`src/rtl/sevenseg_mux_controller.sv`:
```
// sevenseg_mux_controller: serial double-dabble binary-to-BCD converter feeding a
// multiplexed seven-segment scanner with dead time, leading-zero blanking and overflow dash.
module sevenseg_mux_controller #(
    parameter int WIDTH        = 8,
    parameter int DIGITS       = 3,
    parameter int PRESCALE     = 1024,
    parameter int BLANK_CYCLES = 16,
    parameter bit LZB          = 1'b1
) (
    input  logic              clk,
    input  logic              rst_n,
    input  logic [WIDTH-1:0]  value,
    input  logic              load,
    output logic              busy,
    output logic [6:0]        seg,
    output logic [DIGITS-1:0] an
);
    localparam int BW = 4 * DIGITS;
    localparam int CW = $clog2(WIDTH + 1);
    localparam int PW = $clog2(PRESCALE);
    localparam int SW = (DIGITS > 1) ? $clog2(DIGITS) : 1;

    if (WIDTH < 1 || DIGITS < 1 || PRESCALE < 2 || BLANK_CYCLES < 0 || BLANK_CYCLES >= PRESCALE) begin : g_param_check
        $error("sevenseg_mux_controller: unsupported parameter combination");
    end

    logic [WIDTH-1:0]    r_bin;
    logic [BW-1:0]       r_bcd;
    logic                r_ovf_work;
    logic [CW-1:0]       r_cnt;
    logic                r_busy;
    logic [BW-1:0]       r_disp;
    logic                r_ovf;
    logic [PW-1:0]       r_phase;
    logic [SW-1:0]       r_slot;
    logic [6:0]          r_seg;
    logic [DIGITS-1:0]   r_an;

    logic [BW-1:0]       w_adj;
    logic [BW+WIDTH:0]   w_shift;
    logic [BW-1:0]       w_bcd_nxt;
    logic                w_ovf_nxt;
    logic                w_last;
    logic [3:0]          w_dig [DIGITS];
    logic [DIGITS-1:0]   w_lz;
    logic [DIGITS-1:0]   w_onehot;
    logic                w_blank;
    logic                w_lzb;
    logic [DIGITS-1:0]   w_an_nxt;
    logic [6:0]          w_seg_nxt;

    function automatic logic [6:0] f_decode(input logic [3:0] d);
        case (d)
            4'd0:    return 7'h3F;
            4'd1:    return 7'h06;
            4'd2:    return 7'h5B;
            4'd3:    return 7'h4F;
            4'd4:    return 7'h66;
            4'd5:    return 7'h6D;
            4'd6:    return 7'h7D;
            4'd7:    return 7'h07;
            4'd8:    return 7'h7F;
            4'd9:    return 7'h6F;
            default: return 7'h00;
        endcase
    endfunction

    always_comb begin
        w_adj = r_bcd;
        for (int i = 0; i < DIGITS; i++)
            w_adj[4*i+:4] = (r_bcd[4*i+:4] >= 4'd5) ? r_bcd[4*i+:4] + 4'd3 : r_bcd[4*i+:4];
    end

    // The bit leaving the top nibble is a carry into a digit we do not have.
    assign w_shift   = {w_adj, r_bin, 1'b0};
    assign w_bcd_nxt = w_shift[BW+WIDTH-1:WIDTH];
    assign w_ovf_nxt = r_ovf_work | w_shift[BW+WIDTH];
    assign w_last    = (r_cnt == CW'(WIDTH - 1));

    always_ff @(posedge clk or negedge rst_n) begin
        if (!rst_n) begin
            r_bin      <= '0;
            r_bcd      <= '0;
            r_ovf_work <= 1'b0;
            r_cnt      <= '0;
            r_busy     <= 1'b0;
            r_disp     <= '0;
            r_ovf      <= 1'b0;
        end else if (r_busy) begin
            r_bin      <= w_shift[WIDTH-1:0];
            r_bcd      <= w_bcd_nxt;
            r_ovf_work <= w_ovf_nxt;
            r_cnt      <= r_cnt + 1'b1;
            if (w_last) begin
                r_busy <= 1'b0;
                r_disp <= w_bcd_nxt;
                r_ovf  <= w_ovf_nxt;
            end
        end else if (load) begin
            r_bin      <= value;
            r_bcd      <= '0;
            r_ovf_work <= 1'b0;
            r_cnt      <= '0;
            r_busy     <= 1'b1;
        end
    end

    always_ff @(posedge clk or negedge rst_n) begin
        if (!rst_n) begin
            r_phase <= '0;
            r_slot  <= '0;
        end else if (r_phase == PW'(PRESCALE - 1)) begin
            r_phase <= '0;
            r_slot  <= (r_slot == SW'(DIGITS - 1)) ? '0 : r_slot + 1'b1;
        end else begin
            r_phase <= r_phase + 1'b1;
        end
    end

    // Digit 0 is the most significant nibble; w_lz[k] means digits 0..k are all zero.
    always_comb begin
        for (int k = 0; k < DIGITS; k++)
            w_dig[k] = r_disp[4*(DIGITS-1-k)+:4];
        w_lz[0] = (w_dig[0] == 4'd0);
        for (int k = 1; k < DIGITS; k++)
            w_lz[k] = w_lz[k-1] && (w_dig[k] == 4'd0);
    end

    assign w_onehot = DIGITS'(1) << r_slot;
    assign w_blank  = int'(r_phase) < BLANK_CYCLES;
    assign w_lzb    = LZB && (int'(r_slot) < DIGITS - 1) && w_lz[r_slot];

    always_comb begin
        w_an_nxt  = w_blank ? '0 : r_ovf ? w_onehot : w_lzb ? '0 : w_onehot;
        w_seg_nxt = w_blank ? 7'h00 : r_ovf ? 7'h40 : w_lzb ? 7'h00 : f_decode(w_dig[r_slot]);
    end

    always_ff @(posedge clk or negedge rst_n) begin
        if (!rst_n) begin
            r_an  <= '0;
            r_seg <= '0;
        end else begin
            r_an  <= w_an_nxt;
            r_seg <= w_seg_nxt;
        end
    end

    assign busy = r_busy;
    assign seg  = r_seg;
    assign an   = r_an;
endmodule

```
`config.mk`:
```
export PLATFORM = asap7
export DESIGN_NAME = sevenseg_mux_controller
export DESIGN_NICKNAME = d
export VERILOG_FILES = /design/src/rtl/sevenseg_mux_controller.sv
export SDC_FILE = /design/constraint.sdc
export NUM_CORES = 1
export LEC_CHECK = 0
export BUFFER_PORTS_ARGS = -buffer_cell BUFx2_ASAP7_75t_R
export CAP_MARGIN = 20
export CORE_MARGIN = 1
export CORE_UTILIZATION = 35
export CORNER = BC
export CTS_CLUSTER_DIAMETER = 8
export DETAILED_ROUTE_END_ITERATION = 10
export SKIP_CTS_REPAIR_TIMING = 1
export SLEW_MARGIN = 30
export SYNTH_ARGS = -nofsm -noshare
export SYNTH_HDL_FRONTEND = slang
export SYNTH_SLANG_ARGS = --single-unit
```
`constraint.sdc`:
```
# times in ps, capacitances in fF
create_clock -name clk -period 270 [get_ports clk]
set_clock_uncertainty 5 [all_clocks]
set_input_delay 40.5 -clock clk [delete_from_list [all_inputs] [get_ports clk]]
set_output_delay 40.5 -clock clk [all_outputs]
set_load 10 [all_outputs]
```
== Yosys cells after proc, flatten, opt, wreduce, memory -nomap -nowiden ==
Memories as Yosys holds them, arrays and structs flattened.
Cells that the tools add are included.

* Equal/unequal tests: 3
* Magnitude comparators: 7
* Shift operators: 1
* Add/subtract/negate cells: 6
* Multiplexer cells: 27
* Reduce and logical (&&, ||, !) cells: 8
* Bitwise logic cells: 2

{| class="wikitable"
|+ Operators by type and width
! operator !! number
|-
| 4-bit 2-to-1 mux || 7
|-
| 12-bit 2-to-1 mux || 2
|-
| 7-bit 2-to-1 mux || 3
|-
| 8-bit 2-to-1 mux || 2
|-
| 4-bit by 2-bit adder with 4-bit output (second input constant) || 3
|-
| 4-bit by 3-bit greater-or-equal comparator with 1-bit output (second input constant) || 3
|-
| 4-bit logical NOT || 3
|-
| 10-bit by 1-bit adder with 10-bit output (second input constant) || 1
|-
| 10-bit == test (second input constant) || 1
|-
| 10-bit by 5-bit less-than comparator with 1-bit output (second input constant) || 1
|-
| 10-bit 2-to-1 mux || 1
|-
| 3-bit 2-to-1 mux || 3
|-
| 4-bit binary-select mux with 2-bit select || 1
|-
| 1-bit 2-to-1 mux || 6
|-
| 4-bit by 1-bit adder with 4-bit output (second input constant) || 1
|-
| 4-bit by 3-bit == test with 1-bit output (second input constant) || 1
|-
| 3-bit greater-or-equal comparator (second input constant) || 1
|-
| 1-bit logical AND || 3
|-
| 2-bit by 3-bit less-than comparator with 1-bit output (second input constant) || 1
|-
| 2-bit NOT with 3-bit output || 1
|-
| 1-bit by 2-bit left shift with 3-bit output (first input constant) || 1
|-
| 2-bit by 1-bit adder with 2-bit output (second input constant) || 1
|-
| 1-bit binary-select mux with 2-bit select || 1
|-
| 2-bit == test (second input constant) || 1
|-
| 5 further kinds || 5
|}

* Register bits: 61
* Logic and storage cells: 66
* Input bits: 11
* Output and inout port bits: 11
* Memories: 1
* ROM bits: 112

{| class="wikitable"
|+ Memories
! memory !! words !! bits a word !! read ports !! clocked after Yosys merged registers in !! wr ports !! line !! source
|-
| (no name shown) || 16 || 7 || 1 || 0 || 0 || 53 || <nowiki>case (d)</nowiki>
|}

== Logic depth before layout (Yosys ltp) ==
Gate-level depths: netlist (run 1).

* Depth in word-level cells: 9
* Gate-level depth with buffers: 6
* Gate-level depth less buffers: 5

== Worst setup path before layout (run 1) ==
No wires, ideal clock.

* Path kind: register to register
* Start: reg r_phase[0]
* End: reg r_slot[1]
* Required time: 249.7 ps
* Slack: 72.4 ps
* Data arrival time: 177.3 ps
* Stages on the path, launching flop included: 5
* Library setup time: 15.3 ps
* Path buffers: 0
* Clock period less this slack: 197.6 ps
* Cell sequence: DFFASRHQNx1 -> OR5x1 -> OR5x1 -> OR4x1 -> OAI21x1

* Longest elaborated chain between the ends: 1

{| class="wikitable"
|+ Ends and longest elaborated chain
! element !! line !! source
|-
| start: declaration || 34 || <nowiki>logic [PW-1:0] r_phase;</nowiki>
|-
| start signal: assignment || 116 || <nowiki>r_phase <= r_phase + 1'b1;</nowiki>
|-
| 10-bit == test || 112 || <nowiki>end else if (r_phase == PW'(PRESCALE - 1)) begin</nowiki>
|-
| end signal: assignment || 114 || <nowiki>r_slot <= (r_slot == SW'(DIGITS - 1)) ? '0 : r_slot + 1'b1;</nowiki>
|-
| end: declaration || 35 || <nowiki>logic [SW-1:0] r_slot;</nowiki>
|}

Every way passes these cells.
A chain may end at the register's enable or synchronous reset.

== Final worst setup path (run 1) ==
* Start: reg r_busy, in the netlist busy
* End: out busy

{| class="wikitable"
|+ RTL lines
! element !! line !! source
|-
| start: declaration || 31 || <nowiki>logic r_busy;</nowiki>
|-
| start signal: assignment || 86 || <nowiki>r_busy <= 1'b0;</nowiki>
|-
| start signal: assignment || 95 || <nowiki>r_busy <= 1'b0;</nowiki>
|-
| start signal: assignment || 104 || <nowiki>r_busy <= 1'b1;</nowiki>
|-
| end: declaration || 14 || <nowiki>output logic busy,</nowiki>
|}

No word-level cell between the ends.

==> results.md, run 1 <==
* Status: completed
* Antenna-violating nets left at 0
* F_max at 4.48 GHz
* Flop2flop setup slack at roughly 50 ps
* Reg2reg end: seg[6]
* Area Growth Syn to Fin at 17.4%
* Seq cells post-synth at 61
* Vias in the first global route at 2,798
* Maximum level of the CTS H-tree at 3
* Clock Path Buffers at 2
* Die area at 184 um2
* CTS tree: done
* Via/cell ratio at 6.14
* TNS Setup at 0 ps
* Via Count at 2,924
* Final Wtd Congestion at 0.509
* Final setup viols at 0
* Critical Path Sink Type: output port
* Number of synthesis warnings at 1
* CP arrival at approximately 180 ps
* Post-DP HPWL at 524 um
* Slew @ Worst Pin at 147 ps
* Hold depth at 2
* Number of cells on the worst reg-to-reg path at 5
* Reg clk slew, reported paths at ~14 ps
* First-pass GRT wire length at 1250 um
* Fraction of layout cells with a size suffix above 1 at 28.1%
* Syn_area_per_cell at 0.156 um2
* Clk Latency, worst-skew pair at roughly 45 ps
* Global-route usage over all layers at 5.26%
* Critical path type: reg2out
* First-pass DRT Iterations at 2
* Leakage at roughly 25 nW
* Core ar. at roughly 130 um2
* CTS Sinks at 61
* NetSw at 640 uW
* Die X at 13.6 um
* Worst Hold Class: in2reg
* Syn Inst Count at 300
* Total CTS buffers at 9
* Die H at roughly 14 um
* Reg power frac at a little over a third
* Seq/Total Area, Yosys at 49.3%
* Total of max-cap violations at 0
* M3 wire len at 365 um
* Final net count at 399
* Number of port buffers at 21
* Most frequent cells in the layout: 61 x DFFASRHQNx1, 61 x TIEHIx1, 26 x NAND2x1
* FP Rows at 42
* DRT M2 WL at 299 um
* Tcrit/Tclk final at 82.7%
* Synth unique cells at 33
* Crit start category: register
* Post-synth ARST share at 100%
* Comb pwr share at 46.6%
* Largest net degree at the start of global routing at 62
* DR WL/cell at 1.53 um
* Hold slack at 9.66 ps
* DRC violations left at 0
* DR WL M4 at between 50 and 60 um
* Worst r2r src: r_slot[0]
* Iteration-0 DRC Markers at 63
* Clock tree root driver cell: BUFx4
* Diodes inserted at 0
* P per Cell Area at just under 30,000 nW/um2
* Total Wirelength at 727 um
* Worst path required time at 225 ps
* Hold Fails Final Rpt at 0
* Sw frac at 39.4%
* # IOs at 22
* Mapped cell area at 46.9 um2
* Hold path startpoint: value[0]
* Clock power share at 16.8%
* Worst rel slew slack at a little over half
* GR Overflow Total at 0
* Most used DFF post-synth: DFFASRHQNx1
* VDD IR max at around 6500 uV
* Critical path peak fanout at 17
* Final worst path period need at about 220 ps
* RSZ-0062 raised after global routing: no
* Final slew viol count at 0
* Hold path endpoint: r_bin[0]
* Starting density of the core at a little over a third
* Internal power at 985 uW
synth_stat cells (3+ instances only):
cell type,count,area (um2)
AND2x2,17,1.49
AND3x1,8,0.700
AND4x1,6,0.612
AO211x2,3,0.700
AO21x1,20,1.75
AOI211x1,4,0.700
AOI21x1,19,2.22
BUFx2,9,0.656
DFFASRHQNx1,61,23.1
INVx1,25,1.09
NAND2x1,26,2.27
NOR2x1,8,0.700
OA211x2,13,1.52
OA21x2,14,1.43
OAI21x1,12,1.40
OAI22x1,5,0.729
OR2x2,5,0.437
OR3x1,14,1.22
XNOR2x2,5,0.802
XOR2x2,7,1.12
how the worst max path moves through the flow:
stage,cells past startpoint,endpoint,from
2_1_floorplan,4,r_slot[1],r_phase[0]
3_3_place_gp,5,seg[6],r_slot[0]
3_5_place_dp,5,seg[6],r_slot[0]
4_1_cts,3,busy,busy
5_1_grt,3,busy,busy
6_report,3,busy,busy
flip-flops by register name (all words and copies together) (netlist names):
name        count
r_slot          2
r_disp         12
r_ovf           1
r_bcd          12
r_ovf_work      1
an              3
seg             7
r_cnt           4
r_bin           8
r_phase        10
busy            1
per-stage QoR:
step	setup slack, ps	instances	total power, mW	util, %	instance area, um2
after floorplan	72.4	360	1.28	-	49.6
after global placement	56.8	461	1.36	40.9	53.3
after detailed placement	53.3	461	1.37	40.9	53.3
after CTS	45.9	476	1.64	42.2	55.1
after global routing	39.7	476	1.69	42.2	55.1
final	46.8	476	1.63	42.2	55.1
cells by family (layout without fill, tap and decap cells):
family,count (synthesis),after routing,share of synthesized area [%]
compound gates,99,99,24.9
flops,61,61,49.3
buf+inv,37,69,4.22
simple gates,90,90,17.4
other cells,1,61,0.0932
xor+xnor,12,12,4.10
cell type report:
cell class	count	area, um2
clock buffer	15	1.78
fill	656	75.3
inverter	26	1.15
multi-input combinational	201	21.8
sequential	61	23.1
tap	84	2.45
tie	61	2.67
timing repair buffer	28	2.14
critical path, stage by stage, from the launching register on:
cell,delay [ps]
DFFASRHQNx1,54
INVx1,14
BUFx3,28
BUFx2,33
power groups by stage:
stage	registers [mW]	clock network (mW)	logic, mW
6_report	0.595	0.273	0.757
5_1_grt	0.607	0.289	0.792
4_1_cts	0.598	0.280	0.761
3_5_place_dp	0.606	0	0.760
3_3_place_gp	0.605	0	0.754
2_1_floorplan	0.585	0	0.691
routing by layer:
metal	global-route usage, %	share of wire (%)	up-vias
M1	-	-	1160
M2	11.3	41	1670
M3	10.6	50	85
M4	2.42	7.0	9
M5	1.38	1.4	0
M6	0	0	0
M7	0	0	-
(Power assumes the default switching activity.)
==> run 2: changes to the inputs <==
Settings changed: ABC_AREA set to 1.
Clock period 270 ps to 190 ps, I/O delays scaled along.
==> run 2 against run 1 <==
  * The run now ends with negative setup slack unresolved
  * Sequential share of layout area is 2.5 points lower
  * Non-clock buffer count is 31 higher
  * Global-route usage hardly changed
  * Sequential power is 30% higher
  * Critical endpoint is now seg[5]
==> results.md, run 2 <==
* Via/cell ratio at 5.50
* RSZ-0062 raised after global routing: yes
* Diodes inserted at 0
* Final Instance Area at ~59 um2
* Synth unique cells at 30
* Failing checks: negative setup slack
* Final net count at 450
* Dpl ws at -3.14 ps
* Largest regs: r_bcd: 12 flops, r_disp: 12 flops, r_phase: 10 flops
* Commonest non-fill, non-tap cell in the layout: INVx1
* First-pass GRT wire length at 1220 um
* Mapped cell area at between 40 and 50 um2
* # IOs at 22
* Fraction of layout cells with a size suffix above 1 at 28.1%
* Final Wtd Congestion at roughly 0.52
* DR WL M4 at ~56 um
* Worst Hold Class: in2reg
* Hold Fails Final Rpt at 0
* Top-count cell post-synth: INVx1
* Clock Path Buffers at 2
* Placed insts at 493
* Die X at 13.6 um
* Yosys top cell area share at 49.1%
* Starting density of the core at 36.0%
* Status: finished with violations
* DRC violations left at 0
* F_max at 5.11 GHz
* Area contributors post-synth: DFFASRHQNx1 49%, NOR2x1 7.1%, INVx1 6.0%, XOR2x2 4.4%, AO21x1 3.7%
* Cell taking the most area after synthesis: DFFASRHQNx1
* DP Area at approximately 55 um2
* Fillcell total at approximately 630
* Die area at 185 um2
* Post-route setup slack at -5.53 ps
* M3 wire len at ~360 um
* Seq cells post-synth at 61
* Critical Path Sink Type: register
* Tcrit/Tclk final at 103%
* DR WL/cell at between 1 and 1.5 um
* Synth cell count leaders: 65 x INVx1, 61 x DFFASRHQNx1, 38 x NOR2x1
* Leakage at ~28 nW
* Number of synthesis warnings at 1
* Area Growth Syn to Fin at 24.4%
* Most used DFF post-synth: DFFASRHQNx1
* Final worst path period need at 196 ps
* Slew @ Worst Pin at 73.3 ps
* Global-route usage over all layers at around 5.2%
* Worst rel slew slack at between 70% and 80%
* Die H at 13.6 um
* Fin cells at 526
* Critical path peak fanout at 5
* Seq/Total Area, Yosys at between 40% and 50%
* Core ar. at 131 um2
* Worst path required time at 216 ps
* Reg clk slew, reported paths at 14 ps
* CTS Sinks at 61
* Post-DP HPWL at 542 um
* Syn_area_per_cell at 0.149 um2
* Final setup viols at 7
* Post-synth ARST share at 100%
* Crit start category: register
* Clock tree root driver cell: BUFx4
* Total CTS buffers at 9
* Critical path type: reg2reg
* FP Rows at 42
* DRT M2 WL at ~300 um
* Vias in the first global route at 2,704
* Hold slack at 3.08 ps
* CP arrival at 222 ps
* Largest net degree at the start of global routing at 24
* Iteration-0 DRC Markers at 42
* P per Cell Area at 41,000 nW/um2
* Total of max-cap violations at 0
* Most frequent cells in the layout: 63 x INVx1, 61 x DFFASRHQNx1, 61 x TIEHIx1
* Total Wirelength at 725 um
* Number of port buffers at 21
* Via Count at about 2,900
* First-pass DRT Iterations at 3
* Maximum level of the CTS H-tree at 3
* VDD IR max at 8270 uV
* CTS tree: done
* Clk Latency, worst-skew pair at 45 ps
* GR Overflow Total at 0
* Antenna-violating nets left at 0
* Final slew viol count at 0
* Syn Inst Count at 316
run 2: path summary, 6_finish.rpt:
check / startpoint / end / slack, ps / cells after the start
worst min-delay path: value[0] / r_bin[0] / 3 / 3
worst max register to register: r_slot[0] / seg[5] / -6 / 8
worst max-delay path: r_slot[0] / seg[5] / -6 / 8
min in group asynchronous: rst_n / r_disp[5] / 8 / 3
max in group asynchronous: rst_n / r_bin[1] / 117 / 4
worst min register to register: r_bcd[2] / r_bcd[2] / 35 / 1
run 2: cell families (layout without fill, tap and decap cells):
family                    after synthesis  in the layout  synth area share, %
AOI/OAI and AO/OA                      71             71                 17.3
xor gates and xnor gates               13             13                 4.42
buffers and inverters                  75            141                 7.64
DFF                                    61             61                 49.1
other                                   1             61               0.0928
and+or+nand+nor                        95             95                 21.5
run 2: area by class of cell:
| cell class | instances | area [um2] | share of cell area (%) |
|---|---|---|---|
| sequential | 61 | 23.1 | 39.4 |
| tie | 61 | 2.67 | 4.55 |
| timing repair buffer | 59 | 4.96 | 8.45 |
| inverter | 68 | 3.11 | 5.29 |
| tap | 84 | 2.45 | 4.18 |
| multi-input combinational | 179 | 20.5 | 35.0 |
| clock buffer | 14 | 1.81 | 3.08 |
run 2: stage by stage:
step,total power [mW],utilization (%),TNS [ps]
final,2.41,44.8,-26.8
after global placement,1.97,42.0,0
after detailed placement,1.98,42.0,-3.14
after global routing,2.50,44.8,-70.3
after floorplan,1.81,-,0
after CTS,2.38,43.4,-20.8
run 2: report_power, final:
group | internal [mW] | switching, mW
registers | 0.661 | 0.110
logic | 0.526 | 0.708
clock network | 0.237 | 0.165
run 2: layer usage:
layer	vias to the layer above	track usage, %	part of all wire, %
M7	-	0	0
M6	0	0	0
M5	0	1.03	1.2
M4	14	2.92	7.7
M3	80	9.94	50
M2	1621	11.8	41
M1	1178	-	-
run 2: critical path: stages, from the launching register on:
cell and delay (ps):
DFFASRHQNx1 58, INVx2 16, NOR2x2 19, NAND2x1 18, AND3x4 24, INVx4 6
OAI21x1 8, NAND2x2 15, AOI21x1 12
==> run 3: changes to the inputs <==
Settings changed: GPL_TIMING_DRIVEN set to 1.
Clock period 190 ps to 230 ps, I/O delays scaled along.
==> run 3 against run 2 <==
  * The run now ends clean
  * Critical path depth shrank 5
  * Non-clock buffer count shrank 23
  * First-iteration DRC count grew 12%
  * Combinational power shrank 22%
  * Flip-flop and latch count is the same
  * Highest routed layer unchanged
==> results.md, run 3 (same netlist as run 2, synthesis figures left out) <==
* Critical path peak fanout at 11
* # IOs at 22
* Clk Latency, worst-skew pair at between 40 and 50 ps
* GR Overflow Total at 0
* Number of port buffers at 21
* Area Growth Syn to Fin at 19.4%
* Vias in the first global route at roughly 2,700
* Final worst path period need at 204 ps
* Final Wtd Congestion at 0.515
* DP Area at approximately 54 um2
* Slew @ Worst Pin at about 73 ps
* Crit start category: register
* First-pass DRT Iterations at 4
* Final setup viols at 0
* First-pass GRT wire length at roughly 1200 um
* Total Wirelength at 692 um
* P per Cell Area at 34,300 nW/um2
* RSZ-0062 raised after global routing: no
* Via/cell ratio at roughly 5.5
* Status: completed
* Critical Path Sink Type: output port
* Worst rel slew slack at 77.2%
* Leakage at ~25 nW
* Die X at 13.6 um
* Maximum level of the CTS H-tree at 3
* Starting density of the core at 36.0%
* Hold Fails Final Rpt at 0
* DR WL/cell at 1.38 um
* CP arrival at roughly 160 ps
* Core Util, Final at a little over two fifths
* Post-DP HPWL at 524 um
* CTS Sinks at 61
* Fraction of layout cells with a size suffix above 1 at 22.9%
* Total CTS buffers at 9
* Final slew viol count at 0
* Die H at 13.6 um
* Comb pwr share at about half
* Final net count at 427
* Largest net degree at the start of global routing at 42
* NetSw at roughly 790 uW
* Diodes inserted at 0
* Most frequent cells in the layout: 65 x INVx1, 61 x DFFASRHQNx1, 61 x TIEHIx1
* Tcrit/Tclk final at about nine tenths
* DR WL M4 at 49 um
* Core ar. at 131 um2
* Clock tree root driver cell: BUFx4
* Die area at ~190 um2
* Reg clk slew, reported paths at 14 ps
* VDD IR max at a little over 7000 uV
* CTS tree: done
* DRC violations left at 0
* M3 wire len at 335 um
* Fillcell total at 655
* Iteration-0 DRC Markers at 47
* Antenna-violating nets left at 0
* Fin cells at 503
* Final Instance Area at 56.3 um2
* Global-route usage over all layers at between 5 and 6%
* F_max at 4.91 GHz
* DRT M2 WL at 295 um
* Flop2flop setup slack at 30 ps
* TNS Setup at 0 ps
* Internal power at 1.14 mW
* Clock power share at approximately 17%
* Reg power frac at 33.3%
* Clock Path Buffers at 2
* Placed insts at 480
* Commonest non-fill, non-tap cell in the layout: INVx1
* Critical path type: reg2out
* Via Count at 2,776
* Worst path required time at ~190 ps
* Sw frac at 41.1%
* FP Rows at between 40 and 50
* Largest regs: r_bcd: 12 flops, r_disp: 12 flops, r_phase: 10 flops
* Worst Hold Class: in2async
* Total of max-cap violations at 0
-- run 3: cell types whose count changed in the layout (fill, tap and decap cells not counted), sizes merged --
cell and change:
BUF -23
-- run 3: path summary, 6_finish.rpt --
path / from / endpoint / cells after the start
hold reg to reg: r_phase[0] / r_phase[0] / 0
min in group clk: load / r_cnt[1] / 3
max in group asynchronous: rst_n / r_bin[6] / 3
hold / removal: rst_n / seg[4] / 2
setup reg to reg: r_slot[0] / seg[0] / 8
setup / recovery: busy / busy / 3
-- run 3: final cells by class --
type | instances | area (um2) | share of cell area, %
multi-input combinational | 179 | 20.4 | 36.2
tie | 61 | 2.67 | 4.74
sequential | 61 | 23.1 | 41.1
clock buffer | 14 | 1.81 | 3.21
timing repair buffer | 36 | 2.77 | 4.92
tap | 84 | 2.45 | 4.35
inverter | 68 | 3.08 | 5.47
-- run 3: per-stage QoR --
| step | power, mW | hold slack [ps] | setup slack [ps] |
|---|---|---|---|
| 2_1_floorplan | 1.50 | 12.6 | 41.3 |
| 3_3_place_gp | 1.61 | 31.6 | 35.6 |
| 3_5_place_dp | 1.62 | 32.1 | 32.9 |
| 4_1_cts | 1.94 | -8.69 | 24.9 |
| 5_1_grt | 2.01 | 1.44 | 19.5 |
| 6_report | 1.93 | 1.86 | 26.5 |
-- run 3: power groups by stage --
| stage | logic, mW | clock network (mW) | registers (mW) |
|---|---|---|---|
| 2_1_floorplan | 0.856 | 0 | 0.642 |
| 3_3_place_gp | 0.957 | 0 | 0.651 |
| 3_5_place_dp | 0.964 | 0 | 0.651 |
| 4_1_cts | 0.966 | 0.335 | 0.644 |
| 5_1_grt | 1.02 | 0.346 | 0.652 |
| 6_report | 0.960 | 0.328 | 0.642 |
-- run 3: routing by layer --
metal  track usage [%]  vias up  part of all wire [%]
M2                11.7     1548                    43
M4                2.46       11                   7.1
M3                10.2       84                    48
M1                   -     1133                     -
M6                   0        0                     0
M5                1.45        0                   1.6
M7                   0        -                     0
-- run 3: worst max-delay path, cell delays in order (launching register included) --
cell,delay [ps]
DFFASRHQNx1,44
INVx1,19
BUFx3,23
BUFx2,30
